**src/rtl/mul_man_sched.sv**
```systemverilog
// Shares one 11x11 mantissa carry-save compressor between two MAC lanes, finishes the
// carry-propagate add and returns each product through a 2-deep per-lane result queue.
module mul_man_sched #(
  parameter int TAG_W = 4
) (
  input  logic             clk,
  input  logic             rst_n,
  input  logic             en,
  input  logic             req0_valid,
  output logic             req0_ready,
  input  logic [10:0]      req0_op1,
  input  logic [10:0]      req0_op2,
  input  logic [TAG_W-1:0] req0_tag,
  input  logic             req1_valid,
  output logic             req1_ready,
  input  logic [10:0]      req1_op1,
  input  logic [10:0]      req1_op2,
  input  logic [TAG_W-1:0] req1_tag,
  output logic [10:0]      comp_op1,
  output logic [10:0]      comp_op2,
  input  logic [23:0]      comp_result_a,
  input  logic [18:0]      comp_result_b,
  output logic             out0_valid,
  input  logic             out0_ready,
  output logic [21:0]      out0_prod,
  output logic [TAG_W-1:0] out0_tag,
  output logic             out1_valid,
  input  logic             out1_ready,
  output logic [21:0]      out1_prod,
  output logic [TAG_W-1:0] out1_tag,
  output logic             busy
);
  logic [1:0]       req_valid;
  logic [1:0]       elig;
  logic [1:0]       grant;
  logic [1:0]       push;
  logic [1:0]       out_ready;
  logic [1:0]       out_valid;
  logic [10:0]      req_op1 [2];
  logic [10:0]      req_op2 [2];
  logic [TAG_W-1:0] req_tag [2];
  logic [21:0]      head_prod [2];
  logic [TAG_W-1:0] head_tag [2];
  logic [1:0]       cnt [2];
  logic [TAG_W-1:0] grant_tag;

  logic             last_reg;
  logic             s1_valid_reg;
  logic             s1_dest_reg;
  logic [23:0]      s1_a_reg;
  logic [18:0]      s1_b_reg;
  logic [TAG_W-1:0] s1_tag_reg;

  logic [18:0]      hi_sum;
  logic [23:0]      sum24;
  logic [21:0]      prod;

  assign req_valid  = {req1_valid, req0_valid};
  assign out_ready  = {out1_ready, out0_ready};
  assign req_op1[0] = req0_op1;
  assign req_op1[1] = req1_op1;
  assign req_op2[0] = req0_op2;
  assign req_op2[1] = req1_op2;
  assign req_tag[0] = req0_tag;
  assign req_tag[1] = req1_tag;

  // A lane may only be granted if its queue can still hold everything already in flight.
  generate
    for (genvar gi = 0; gi < 2; gi++) begin : g_credit
      assign push[gi] = s1_valid_reg & (s1_dest_reg == 1'(gi));
      assign elig[gi] = rst_n & en & req_valid[gi] &
                        (({1'b0, cnt[gi]} + {2'b00, push[gi]}) < 3'd2);
    end
  endgenerate

  always_comb begin
    grant = elig;
    if (elig == 2'b11) begin
      grant = last_reg ? 2'b01 : 2'b10;
    end
  end

  assign req0_ready = grant[0];
  assign req1_ready = grant[1];

  always_comb begin
    comp_op1  = '0;
    comp_op2  = '0;
    grant_tag = '0;
    if (grant[0]) begin
      comp_op1  = req_op1[0];
      comp_op2  = req_op2[0];
      grant_tag = req_tag[0];
    end else if (grant[1]) begin
      comp_op1  = req_op1[1];
      comp_op2  = req_op2[1];
      grant_tag = req_tag[1];
    end
  end

  always_ff @(posedge clk or negedge rst_n) begin
    if (!rst_n) begin
      last_reg     <= 1'b1;
      s1_valid_reg <= 1'b0;
      s1_dest_reg  <= 1'b0;
      s1_a_reg     <= '0;
      s1_b_reg     <= '0;
      s1_tag_reg   <= '0;
    end else begin
      s1_valid_reg <= |grant;
      if (|grant) begin
        last_reg    <= grant[1];
        s1_dest_reg <= grant[1];
        s1_a_reg    <= comp_result_a;
        s1_b_reg    <= comp_result_b;
        s1_tag_reg  <= grant_tag;
      end
    end
  end

  // Carry vector is aligned at bit 5, so only the upper 19 bits need the adder.
  assign hi_sum = s1_a_reg[23:5] + s1_b_reg;
  assign sum24  = {hi_sum, s1_a_reg[4:0]};
  assign prod   = sum24[21:0];

  generate
    for (genvar gi = 0; gi < 2; gi++) begin : g_queue
      logic [21:0]      prod_mem [2];
      logic [TAG_W-1:0] tag_mem [2];
      logic             wr_ptr_reg;
      logic             rd_ptr_reg;
      logic [1:0]       cnt_reg;
      logic             pop;

      assign pop = out_valid[gi] & out_ready[gi];

      always_ff @(posedge clk or negedge rst_n) begin
        if (!rst_n) begin
          prod_mem[0] <= '0;
          prod_mem[1] <= '0;
          tag_mem[0]  <= '0;
          tag_mem[1]  <= '0;
          wr_ptr_reg  <= 1'b0;
          rd_ptr_reg  <= 1'b0;
          cnt_reg     <= 2'd0;
        end else begin
          if (push[gi]) begin
            prod_mem[wr_ptr_reg] <= prod;
            tag_mem[wr_ptr_reg]  <= s1_tag_reg;
            wr_ptr_reg           <= ~wr_ptr_reg;
          end
          if (pop) begin
            rd_ptr_reg <= ~rd_ptr_reg;
          end
          cnt_reg <= cnt_reg + {1'b0, push[gi]} - {1'b0, pop};
        end
      end

      assign cnt[gi]       = cnt_reg;
      assign out_valid[gi] = (cnt_reg != 2'd0);
      assign head_prod[gi] = prod_mem[rd_ptr_reg];
      assign head_tag[gi]  = tag_mem[rd_ptr_reg];

      a_no_overflow: assert property (@(posedge clk) disable iff (!rst_n)
        !(push[gi] && cnt_reg == 2'd2));
    end
  endgenerate

  a_prod_fits: assert property (@(posedge clk) disable iff (!rst_n)
    !s1_valid_reg || sum24[23:22] == 2'b00);

  assign out0_valid = out_valid[0];
  assign out0_prod  = head_prod[0];
  assign out0_tag   = head_tag[0];
  assign out1_valid = out_valid[1];
  assign out1_prod  = head_prod[1];
  assign out1_tag   = head_tag[1];

  assign busy = s1_valid_reg | (cnt[0] != 2'd0) | (cnt[1] != 2'd0);

endmodule

```
**config.mk**
```make
export PLATFORM = ihp-sg13g2
export DESIGN_NAME = mul_man_sched
export DESIGN_NICKNAME = d
export VERILOG_FILES = /design/src/rtl/mul_man_sched.sv
export SDC_FILE = /design/constraint.sdc
export NUM_CORES = 1
export LEC_CHECK = 0
export BUFFER_PORTS_ARGS = -buffer_cell sg13g2_buf_2
export CAP_MARGIN = 10
export CORE_MARGIN = 20
export CORE_UTILIZATION = 55
export DETAILED_ROUTE_END_ITERATION = 10
export HOLD_SLACK_MARGIN = 0.08
export PLACE_DENSITY = 0.83
export SLEW_MARGIN = 10
export SYNTH_ARGS = -nofsm -noshare
export SYNTH_HDL_FRONTEND = slang
export SYNTH_SLANG_ARGS = --single-unit
```
**constraint.sdc**
```tcl
create_clock -name clk -period 1.85 [get_ports clk]
set_input_delay 0.185 -clock clk [delete_from_list [all_inputs] [get_ports clk]]
set_output_delay 0.185 -clock clk [all_outputs]
set_load 0.01 [all_outputs]
```
* Word level (Yosys, flattened, before mapping)
Cells that the tools add are included.
** Word-level totals
- Flip-flop bits (word level) :: 158
- Output and inout port bits :: 79
** Operators by class
- Add/sub/neg operators :: 7
- Order comparisons :: 8
- Equality and inequality tests :: 1
- Multiplexer cells :: 32
- Bitwise logic cells :: 20
- Reductions and logical operators :: 5
** Operator list (number)
- $mux W22 :: 8
- $bwmux W44 :: 2
- $demux W22 S1 :: 2
- $mux W11 :: 4
- $mux W4 :: 10
- $add A17 B17 Y17 :: 1
- $bwmux W8 :: 2
- $and A1 B1 Y1 :: 9
- $demux W4 S1 :: 2
- $ge A2 B2 Y1 const B :: 4
- $not A1 Y2 :: 4
- $add A2 B1 Y3 :: 2
- $lt A3 B2 Y1 const B :: 2
- $not A1 Y1 :: 5
- $add A2 B1 Y2 :: 2
- $lt A2 B1 Y1 const B :: 2
- $mux W2 :: 2
- $reduce_bool A2 Y1 :: 2
- $sub A2 B1 Y2 :: 2
- $eq A2 B2 Y1 const B :: 1
- $logic_and A1 B1 Y1 :: 2
- $or A1 B1 Y1 :: 2
- $reduce_or A2 Y1 :: 1

* Logic depth before layout (Yosys ltp)
Gate-level depths: netlist of the first run.
- Depth after elaboration :: 9
- Gate-level depth with buffers :: 11
- Mapped depth without buffers :: 10

* Worst setup path after synthesis of the first run
No wires, ideal clock.
- Path kind :: register to register
- Start :: reg s1_b_reg[5]
- End :: reg g_queue[0].prod_mem[20] (netlist name)
- Setup time :: 130 ps
- Data arrival time :: 1411 ps
- Data required time :: 1720 ps
- Slack :: 309 ps
- Stages on the path, launching flop included :: 12
- Clock period less this slack :: 1541 ps
- Path through :: dfrbpq_1 -> buf_8 -> xnor2_1 -> nor4_2 -> nand2b_2 -> a21o_1 -> a221oi_1 -> nand3b_1 -> nand3_1 -> nand2b_1 -> xnor2_1 -> o21ai_1
** On the way
- Longest elaborated chain between the ends :: 2
** Ends and longest elaborated chain
- start, declared :: RTL line 51 : logic [18:0] s1_b_reg;
- start signal, assigned :: RTL line 115 : s1_b_reg <= comp_result_b;
- $add A17 B17 Y17 :: RTL line 122 : assign hi_sum = s1_a_reg[23:5] + s1_b_reg;
- $bwmux W44 :: RTL line 148 : prod_mem[wr_ptr_reg] <= prod;
- end signal, assigned by index :: RTL line 148
- end, declared :: RTL line 128 : logic [21:0] prod_mem [2];
Every way passes these cells.
A chain may end at the register's enable or synchronous reset.

* Final worst setup path of the first run
- Start :: reg s1_valid_reg
- End :: out comp_op2[6]
** On the way
- Longest elaborated chain between the ends :: 8
** Ends and longest elaborated chain
- start, declared :: RTL line 48 : logic s1_valid_reg;
- start signal, assigned :: RTL line 110 : s1_valid_reg <= |grant;
- $and A1 B1 Y1 :: RTL line 70 : assign push[gi] = s1_valid_reg & (s1_dest_reg == 1'(gi));
- $add A2 B1 Y3 :: RTL line 72 : (({1'b0, cnt[gi]} + {2'b00, push[gi]}) < 3'd2);
- $lt A3 B2 Y1 :: RTL line 72
- $and A1 B1 Y1 :: RTL line 71 : assign elig[gi] = rst_n & en & req_valid[gi] &
- $eq A2 B2 Y1 :: RTL line 78 : if (elig == 2'b11) begin
- $mux W2 (*) :: RTL line 78
- $mux W11 :: RTL line 94 : end else if (grant[1]) begin
- $mux W11 (*) :: RTL line 90 : if (grant[0]) begin
- end, declared :: RTL line 20 : output logic [10:0] comp_op2,
Mark *: on every way between the ends. The rest lies on a longest branch, timed or not.

==> results of run 1 <==
[layer usage]
layer / global-route usage (%) / vias to the layer above / part of all wire, %
Metal1: - / 3277 / -
Metal3: 14.0 / 163 / 38
Metal4: 0.361 / 0 / 3.5
Metal5: 0 / - / 0
Metal2: 27.5 / 2942 / 58
[final cells by class]
class / count / area (sq um) / share of cell area, %
repair buffers: 330 / 3230 / 17.8
clock inverters: 2 / 10.9 / 0.0598
flip-flops and latches: 158 / 7750 / 42.5
inverters: 33 / 180 / 0.986
multi-input cells: 483 / 5540 / 30.4
clock buffers: 49 / 1500 / 8.26
[stage by stage]
stage	setup slack (ns)	setup TNS [ns]	area [sq um]
after floorplan	0.309	0	14000
after global placement	0.127	0	15700
after detailed placement	-0.00268	-0.00268	15700
after CTS	0.0180	0	18100
after global routing	-0.0634	-0.183	18200
final	0.0751	0	18200
[worst min-delay path: stages]
cell and delay (ns):
buf_2 0.06, nand4_1 0.09, nor2_2 0.06, a21o_1 0.08
[logic make-up after synthesis]
group / count (synthesis)
AND/OR/NAND/NOR: 176
AO/OA/AOI/OAI: 162
flip-flops: 158
multiplexers: 108
buffers and inverters: 85
XOR/XNOR: 37
[power by group through the flow]
stage / sequential (uW) / clock (uW) / combinational (uW)
4_1_cts: 6940 / 3700 / 3630
3_3_place_gp: 6910 / 0 / 3410
2_1_floorplan: 6740 / 0 / 2330
6_report: 6950 / 3690 / 3680
5_1_grt: 7050 / 3870 / 4000
3_5_place_dp: 6960 / 0 / 3510
[how the worst min path moves through the flow]
| stage | from | to | slack, ns |
|---|---|---|---|
| after global routing | en | last_reg | 0.14 |
| after global placement | g_queue[0].prod_mem[42] | g_queue[0].prod_mem[42] | 0.27 |
| final | en | last_reg | 0.15 |
| after detailed placement | g_queue[1].tag_mem[4] | g_queue[1].tag_mem[4] | 0.28 |
| after floorplan | g_queue[1].prod_mem[43] | g_queue[1].prod_mem[43] | 0.26 |
| after CTS | en | last_reg | 0.11 |
[cells in the final DEF, fill, tap and decap left out, drive strengths merged]
cell,instances
nor4,2
o21ai,105
nand3b,5
or3,2
a21o,10
inv,35
dlygate4sd3,51
xor2,8
mux2,108
nor2,25
nor2b,9
and3,1
xnor2,29
nand2,103
buf,328
a221oi,3
or2,6
nand4,4
a21oi,17
nand3,5
a22oi,27
nand2b,6
and2,5
nor3,3
dfrbpq,158
[repair_timing]
action	CTS	global route
endpoints found under the setup margin	11	52
resized for setup	1	20
setup buffers	1	10
pin swaps	1	14
cloned	0	0
hold buffers	51	0
endpoints found under the hold margin	50	0
==> results.md, run 1 <==
* Sw Ratio at 24.6%
* Max-fanout violation count at 1
* Run status: finished with violations
* Final core utilization at 74.0%
* Max Freq at 563 MHz
* P_leak at 0.570 uW
* GPL Wtd Cong at 0.516
* Compound-cell area share of the yosys netlist at 11.3%
* Critical path type: reg -> out
* Total power at 14,300 uW
* Flops & latches, synth at 158
* Die area at 39,700 sq um
* Die Wd at 199 um
* Final hold vios at 0
* Antenna violations before repair at 0
* Layout Nets at 1,157
* Max reg flops at 88
* Synth top area share at 55.5%
* Yosys top cell by area: dfrbpq_1
* Sequential share of the synthesized area at 55.5%
* Top cells by count, synth: 158 x dfrbpq_1, 106 x mux2_1, 105 x o21ai_1, 103 x nand2_1, 37 x buf_1
* Overall Global Routing Usage at 10.0%
* R2R cell count at 13
* Simple-gate share of the synthesized area at 10.3%
* Top-count cell post-synth: dfrbpq_1
* Data arrival, critical path at 1.59 ns
* Clock sink total at 158
* Pin count of the biggest net entering global routing at 17
* Inst Count DP at 942
* Via count of the routed design at 6,382
* Max_cap viols at 0
* Synth top area cells: dfrbpq_1 55%, mux2_1 14%, o21ai_1 6.8%
* Critical Path Source Type: flip-flop
* CP endpoint: comp_op2[6]
* Reg-to-reg startpoint: s1_b_reg[8]
* Post-DRT Antenna Nets at 0
* Clock tree buffer depth at 3
* DRC Markers at 0
* Net count after synthesis at 828
* Vias per std cell at 6.05
* VDD IR max at 9.73 mV
* Mux contribution to synthesized area at 14.1%
* Min-Delay Path Depth at 4
* CTS root buf: buf_8
* Xor-xnor portion of the synthesized cell area at 3.85%
* Crit-path cells: nor2b_1 -> nand2_1 -> nand4_1 -> a21oi_2 -> buf_2 -> buf_4 -> a22oi_1 -> inv_1 -> buf_2
* Port Buffer Count at 176
* Grt total ovfl at 0
* Synth cell types at 34
* Least-Margin Pin Slew at 0.430 ns
* Cells after Synth at 726
* Routed wire length per instance at 29.1 um
* Yosys warning count at 1
* Clock transition at path regs at 0.03 ns
* Ant diodes at 0
* Period utilization at 95.9%
* Final setup vio count at 0
* CP Buf/Inv Count at 4
* H-tree levels at 5
* Die height at 199 um
* Largest family of logic cells by synthesized area: multiplexers
* Crit Path Max Fanout at 8
* Hold crit path type: in -> reg
* Crit. End Element: output port
* Metal4 wire len at 1060 um
* Top FF cell, synth: dfrbpq_1
* Iter 0 DRT Violations at 343
* Number of global-route vias before repair at 6,433
* Share of cells above drive strength 1 at 25.0%
* Ports at 181
* Area delta synth->final at 30.5%
* Filler instances at 995
* Final Routed Wirelength at 30,700 um
* Critical Path Start: s1_valid_reg
* Drt first pass iters at 4
* Reg2Reg Setup Slack at 0.11 ns
* Synthesized area per cell at 19.2 sq um
* Clock power frac at 25.8%
* CTS tree: done
* Fin. max-slew vios at 0
* WHS at 0.151 ns
* Metal2 wire length at 17,900 um
* Slew HR at 82.8%
* Power Density at 787 nW/um^2
* Most common cell on crit path: buf_2
* Core ar. at 24,600 sq um
* Failing checks: max-fanout violations
* Critical Path Stages at 9
* Worst Path Required at 1.66 ns
* TritonCTS Buffers at 49
* Clock skew at 0.00748 ns
* Skew-Pair Late Insertion Delay at 0.36 ns
* Post-synthesis instance area at 14,000 sq um
* Final min period at 1.77 ns
* Post-DP HPWL at 21,900 um
* Starting Density at 56.7%
* Routed wl Metal3 at 11,800 um
* First-pass GRT wire length at 45,700 um
* Layout Cells excl Fill at 1,055
* Tapcell Cnt at 0
* Cell row count at 41
* Worst R2R End: g_queue[1].prod_mem[41]
* Switching pwr at 3520 uW
* CP delay by family, top: buffers and inverters
* Slowest-stage cell, CP: nand4_1
* Sequential power share at 48.5%
* Comb power frac at 25.7%
* Cell-internal power at 10,800 uW
* Largest stage delay, worst path at 0.22 ns
Note: power is estimated with default switching activity, not from simulation.
==> run 2, diff against run 1 <==
- CORE_UTILIZATION: 55 -> 43
- PLACE_DENSITY: 0.83 -> 0.67
==> run 2 against run 1 <==
Compared with the run above:
- the run still ends with max-fanout violations unresolved
- die area rose by 22%
- worst hold slack lost 0.013 ns
- clock skew decreased by 0.0015 ns
- critical path type is now reg -> reg
==> results.md, run 2 (same netlist as run 1, synthesis figures left out) <==
* Final min period at 1.73 ns
* Worst Path Required at 2.08 ns
* Clock tree buffer depth at 3
* H-tree levels at 5
* Layout Cells excl Fill at 1,055
* Area taken by multi-input logic gates at 5540 sq um
* Die area at 48,500 sq um
* Critical Path Source Type: flip-flop
* Via count of the routed design at 6,164
* Crit. End Element: flip-flop
* Iter 0 DRT Violations at 251
* Area delta synth->final at 31.4%
* Die Wd at 220 um
* Data arrival, critical path at 1.96 ns
* Overall Global Routing Usage at 8.07%
* Hold Crit Start: en
* Power Density at 779 nW/um^2
* Clock sink total at 158
* Starting Density at 44.7%
* Sw Ratio at 24.1%
* Pin count of the biggest net entering global routing at 17
* Cell row count at 46
* Clock skew at 0.00597 ns
* Switching pwr at 3450 uW
* Comb power frac at 25.6%
* Max Freq at 579 MHz
* Most frequent cells in the layout: 185 x buf_2, 154 x dfrbpq_1, 106 x mux2_1, 105 x o21ai_1, 103 x nand2_1
* TritonCTS Buffers at 49
* Final hold vios at 0
* Number of global-route vias before repair at 6,460
* Max_cap viols at 0
* Routed wire length per instance at 28.0 um
* P_leak at 0.959 uW
* Clock power frac at 25.9%
* Fin. max-slew vios at 0
* Post-DP HPWL at 22,200 um
* VDD IR max at 12.4 mV
* Skew-Pair Late Insertion Delay at 0.37 ns
* Commonest non-fill, non-tap cell in the layout: buf_2
* Core ar. at 31,200 sq um
* Critical Path Start: s1_a_reg[6]
* Run status: finished with violations
* Sequential power share at 48.5%
* Final Routed Wirelength at 29,500 um
* Port Buffer Count at 176
* Inst Count DP at 937
* Total negative slack at 0 ns
* Slew HR at 84.3%
* Post-DP Area at 15,800 sq um
* Register area at 7750 sq um
* Layout Nets at 1,157
* Final setup vio count at 0
* Drt first pass iters at 4
* Tapcell Cnt at 0
* Final core utilization at 58.7%
* Max-fanout violation count at 1
* Post-route cell area at 18,300 sq um
* Cell-internal power at 10,800 uW
* GPL Wtd Cong at 0.536
* CTS root buf: buf_8
* Ports at 181
* Filler instances at 1,593
* Clock transition at path regs at 0.03 ns
* Hold crit path type: in -> reg
* Ant diodes at 0
* Crit Path Max Fanout at 4
* Vias per std cell at 5.84
* Reg-to-reg startpoint: s1_a_reg[6]
* Reg2Reg Setup Slack at 0.12 ns
* Least-Margin Pin Slew at 0.394 ns
* DRC Markers at 0
* Total power at 14,300 uW
* Antenna violations before repair at 0
* Failing checks: max-fanout violations
* CTS tree: done
* Period utilization at 93.4%
* Post-DRT Antenna Nets at 0
* Share of cells above drive strength 1 at 25.2%
* Grt total ovfl at 0
* Die height at 220 um
* Critical path type: reg -> reg
* Max reg flops at 88
* First-pass GRT wire length at 45,000 um
[run 2: worst max-delay path, stage by stage (launching register included)]
cell	delay [ns]
dfrbpq_2	0.20
a22oi_1	0.11
nor3_2	0.12
o21ai_1	0.15
a21o_1	0.14
a221oi_1	0.19
nand3b_1	0.12
nand3_1	0.14
nand2b_1	0.13
xnor2_1	0.16
o21ai_1	0.13
[run 2: layout make-up]
type,count,share of cell area (%)
Clock buffer,49,8.21
Clock inverter,2,0.0594
Inverter,33,0.990
Multi-Input combinational cell,483,30.2
Sequential cell,158,42.3
Timing Repair Buffer,330,18.3
[run 2: through the flow]
stage	setup WS, ns	hold slack [ns]
floorplan	0.309	0.262
global placement	0.0933	0.270
detailed placement	0.0662	0.275
CTS	0.0374	0.114
global route	-0.00415	0.141
finish	0.123	0.138
[run 2: path summary, 6_finish.rpt]
kind,endpoint,cells after the start
setup reg to reg,g_queue[0].prod_mem[20],10
hold reg to reg,g_queue[1].prod_mem[29],2
setup / recovery,g_queue[0].prod_mem[20],10
min in group asynchronous,s1_dest_reg,2
hold / removal,last_reg,4
max in group asynchronous,g_queue[1].prod_mem[26],6
[run 2: power by group through the flow]
| stage | clock network, uW | logic, uW | registers (uW) |
|---|---|---|---|
| 5_1_grt | 3890 | 4040 | 7050 |
| 2_1_floorplan | 0 | 2330 | 6740 |
| 3_5_place_dp | 0 | 3540 | 6960 |
| 3_3_place_gp | 0 | 3500 | 6930 |
| 6_report | 3700 | 3650 | 6930 |
| 4_1_cts | 3730 | 3640 | 6940 |
[run 2: timing repair]
item,in CTS,in global routing
endpoints found under the setup margin,10,43
hold endpoints to repair,52,0
hold buffers,52,0
pin swaps,0,19
resized for setup,2,15
setup buffers,0,15
[run 2: metal layers]
layer | vias up | wire length (um) | track usage, %
Metal5 | - | 0 | 0
Metal4 | 0 | 388 | 0.119
Metal3 | 80 | 12500 | 12.3
Metal2 | 2811 | 16700 | 20.8
Metal1 | 3273 | - | -
==> run 3, diff against run 2 <==
- GPL_TIMING_DRIVEN: default -> 0
==> run 3 against run 2 <==
Compared with the run above:
- the run still ends with max-fanout violations unresolved
- global-route usage rose by 0.98 points
- design area rose by 3.8%
- critical path depth rose by 1
- sequential share of layout area fell by 1.5 points
- setup slack got worse by 0.12 ns
- routed wire length rose by 14%
- power rose by 1.6%
- count of clock-buffer cells in the layout did not move
- critical endpoint is now g_queue[1].prod_mem[20]
- highest routed layer unchanged
==> results.md, run 3 (same netlist as run 1, synthesis figures left out) <==
* Sequential power share at 47.2%
* Die Wd at 220 um
* Metal4 wire len at 917 um
* Post-DP HPWL at 24,900 um
* Ant diodes at 0
* Die height at 220 um
* Metal2 wire length at 18,700 um
* Clock tree buffer depth at 3
* Sw Ratio at 24.5%
* RSZ-0062 raised after global routing: yes
* Max_cap viols at 0
* Max reg flops at 88
* Clock transition at path regs at 0.03 ns
* Critical path type: reg -> reg
* Grt total ovfl at 0
* Core ar. at 31,200 sq um
* Commonest non-fill, non-tap cell in the layout: buf_2
* Via count of the routed design at 6,600
* Layout Nets at 1,216
* Critical Path Source Type: flip-flop
* First-pass GRT wire length at 49,500 um
* Fin. max-slew vios at 0
* H-tree levels at 5
* Data arrival, critical path at 2.08 ns
* Pin count of the biggest net entering global routing at 17
* Crit. End Element: flip-flop
* Failing checks: max-fanout violations
* Number of global-route vias before repair at 6,873
* Power Density at 762 nW/um^2
* WHS at 0.196 ns
* DRC Markers at 0
* Area delta synth->final at 36.4%
* Die area at 48,500 sq um
* Skew-Pair Late Insertion Delay at 0.37 ns
* Overall Global Routing Usage at 9.04%
* Cell row count at 46
* Total negative slack at 0 ns
* Period utilization at 99.8%
* Antenna violations before repair at 0
* Final setup vio count at 0
* Hold crit path type: in -> async
* Clock sink total at 158
* Crit Path Max Fanout at 5
* Routed wire length per instance at 30.2 um
* Post-route cell area at 19,000 sq um
* Most frequent cells in the layout: 194 x buf_2, 148 x dfrbpq_1, 117 x buf_1, 106 x mux2_1, 105 x o21ai_1
* Filler instances at 1,549
* Routed wl Metal3 at 14,100 um
* Post-DP Area at 16,000 sq um
* P_leak at 0.929 uW
* Port Buffer Count at 176
* Final Routed Wirelength at 33,700 um
* Final min period at 1.85 ns
* Switching pwr at 3560 uW
* Worst Path Required at 2.08 ns
* Tapcell Cnt at 0
* Max-fanout violation count at 1
* Cell-internal power at 10,900 uW
* Comb power frac at 27.2%
* Final hold vios at 0
* Run status: finished with violations
* Iter 0 DRT Violations at 306
* Post-DRT Antenna Nets at 0
* CTS root buf: buf_8
* GPL Wtd Cong at 0.532
* Final core utilization at 61.0%
* CTS tree: done
* Least-Margin Pin Slew at 0.282 ns
* Drt first pass iters at 4
* Vias per std cell at 5.92
* Slew HR at 88.8%
* TritonCTS Buffers at 49
* Max Freq at 541 MHz
* VDD IR max at 8.91 mV
* Starting Density at 44.7%
* Ports at 181
* Clock power frac at 25.6%
* Clock skew at 0.00770 ns
* Share of cells above drive strength 1 at 26.4%
* Top Metal Used: Metal4
## run 3: area by class of cell
class	instances	area (sq um)	area share, %
sequential	158	7760	40.8
clock inverter	2	10.9	0.0572
clock buffer	49	1500	7.90
multi-input combinational	483	5530	29.1
timing repair buffer	340	3450	18.1
buffer	49	597	3.14
inverter	33	183	0.963
## run 3: timing repair
item	4_1_cts	5_1_grt
endpoints found under the setup margin	73	78
gates resized for setup	39	30
pin swaps	6	30
hold buffers	51	0
endpoints found under the hold margin	50	0
setup buffers	29	28
## run 3: power by group through the flow
stage / Sequential [uW] / Combinational, uW / Clock, uW
floorplan: 6740 / 2330 / 0
global placement: 6870 / 3600 / 0
detailed placement: 6880 / 3730 / 0
CTS: 6840 / 3870 / 3740
global route: 6950 / 4320 / 3910
finish: 6850 / 3940 / 3720
## run 3: path summary, 6_finish.rpt
kind | start | to | slack, ns | cells after the start
max | s1_b_reg[7] | g_queue[1].prod_mem[20] | 0.003 | 11
min | rst_n | g_queue[1].prod_mem[23] | 0.20 | 2
max reg2reg | s1_b_reg[7] | g_queue[1].prod_mem[20] | 0.003 | 11
min reg2reg | g_queue[0].prod_mem[7] | g_queue[0].prod_mem[7] | 0.28 | 2
max in group asynchronous | rst_n | s1_b_reg[12] | 0.90 | 5
min in group clk | g_queue[0].prod_mem[7] | g_queue[0].prod_mem[7] | 0.28 | 2
## run 3: worst max-delay path, stage by stage (launching register included)
cell and delay [ns]:
dfrbpq_2 0.20, xnor2_1 0.14, nor4_2 0.23, nand2b_2 0.08, a21o_1 0.13, a221oi_1 0.14, buf_2 0.12, nand3b_1 0.08
nand3_1 0.17, nand2b_1 0.14, xnor2_1 0.16, o21ai_1 0.13
## run 3: metrics by stage
step	instances	setup WS, ns	total power, uW
floorplan	726	0.309	9070
global placement	902	-1.79	10500
detailed placement	969	-0.680	10600
CTS	1095	-0.0285	14500
global route	1114	-0.126	15200
finish	1114	0.00279	14500
## run 3: layer usage
metal | vias up | track usage [%]
Metal5 | - | 0
Metal4 | 0 | 0.339
Metal3 | 122 | 14.0
Metal2 | 3085 | 22.8
Metal1 | 3393 | -
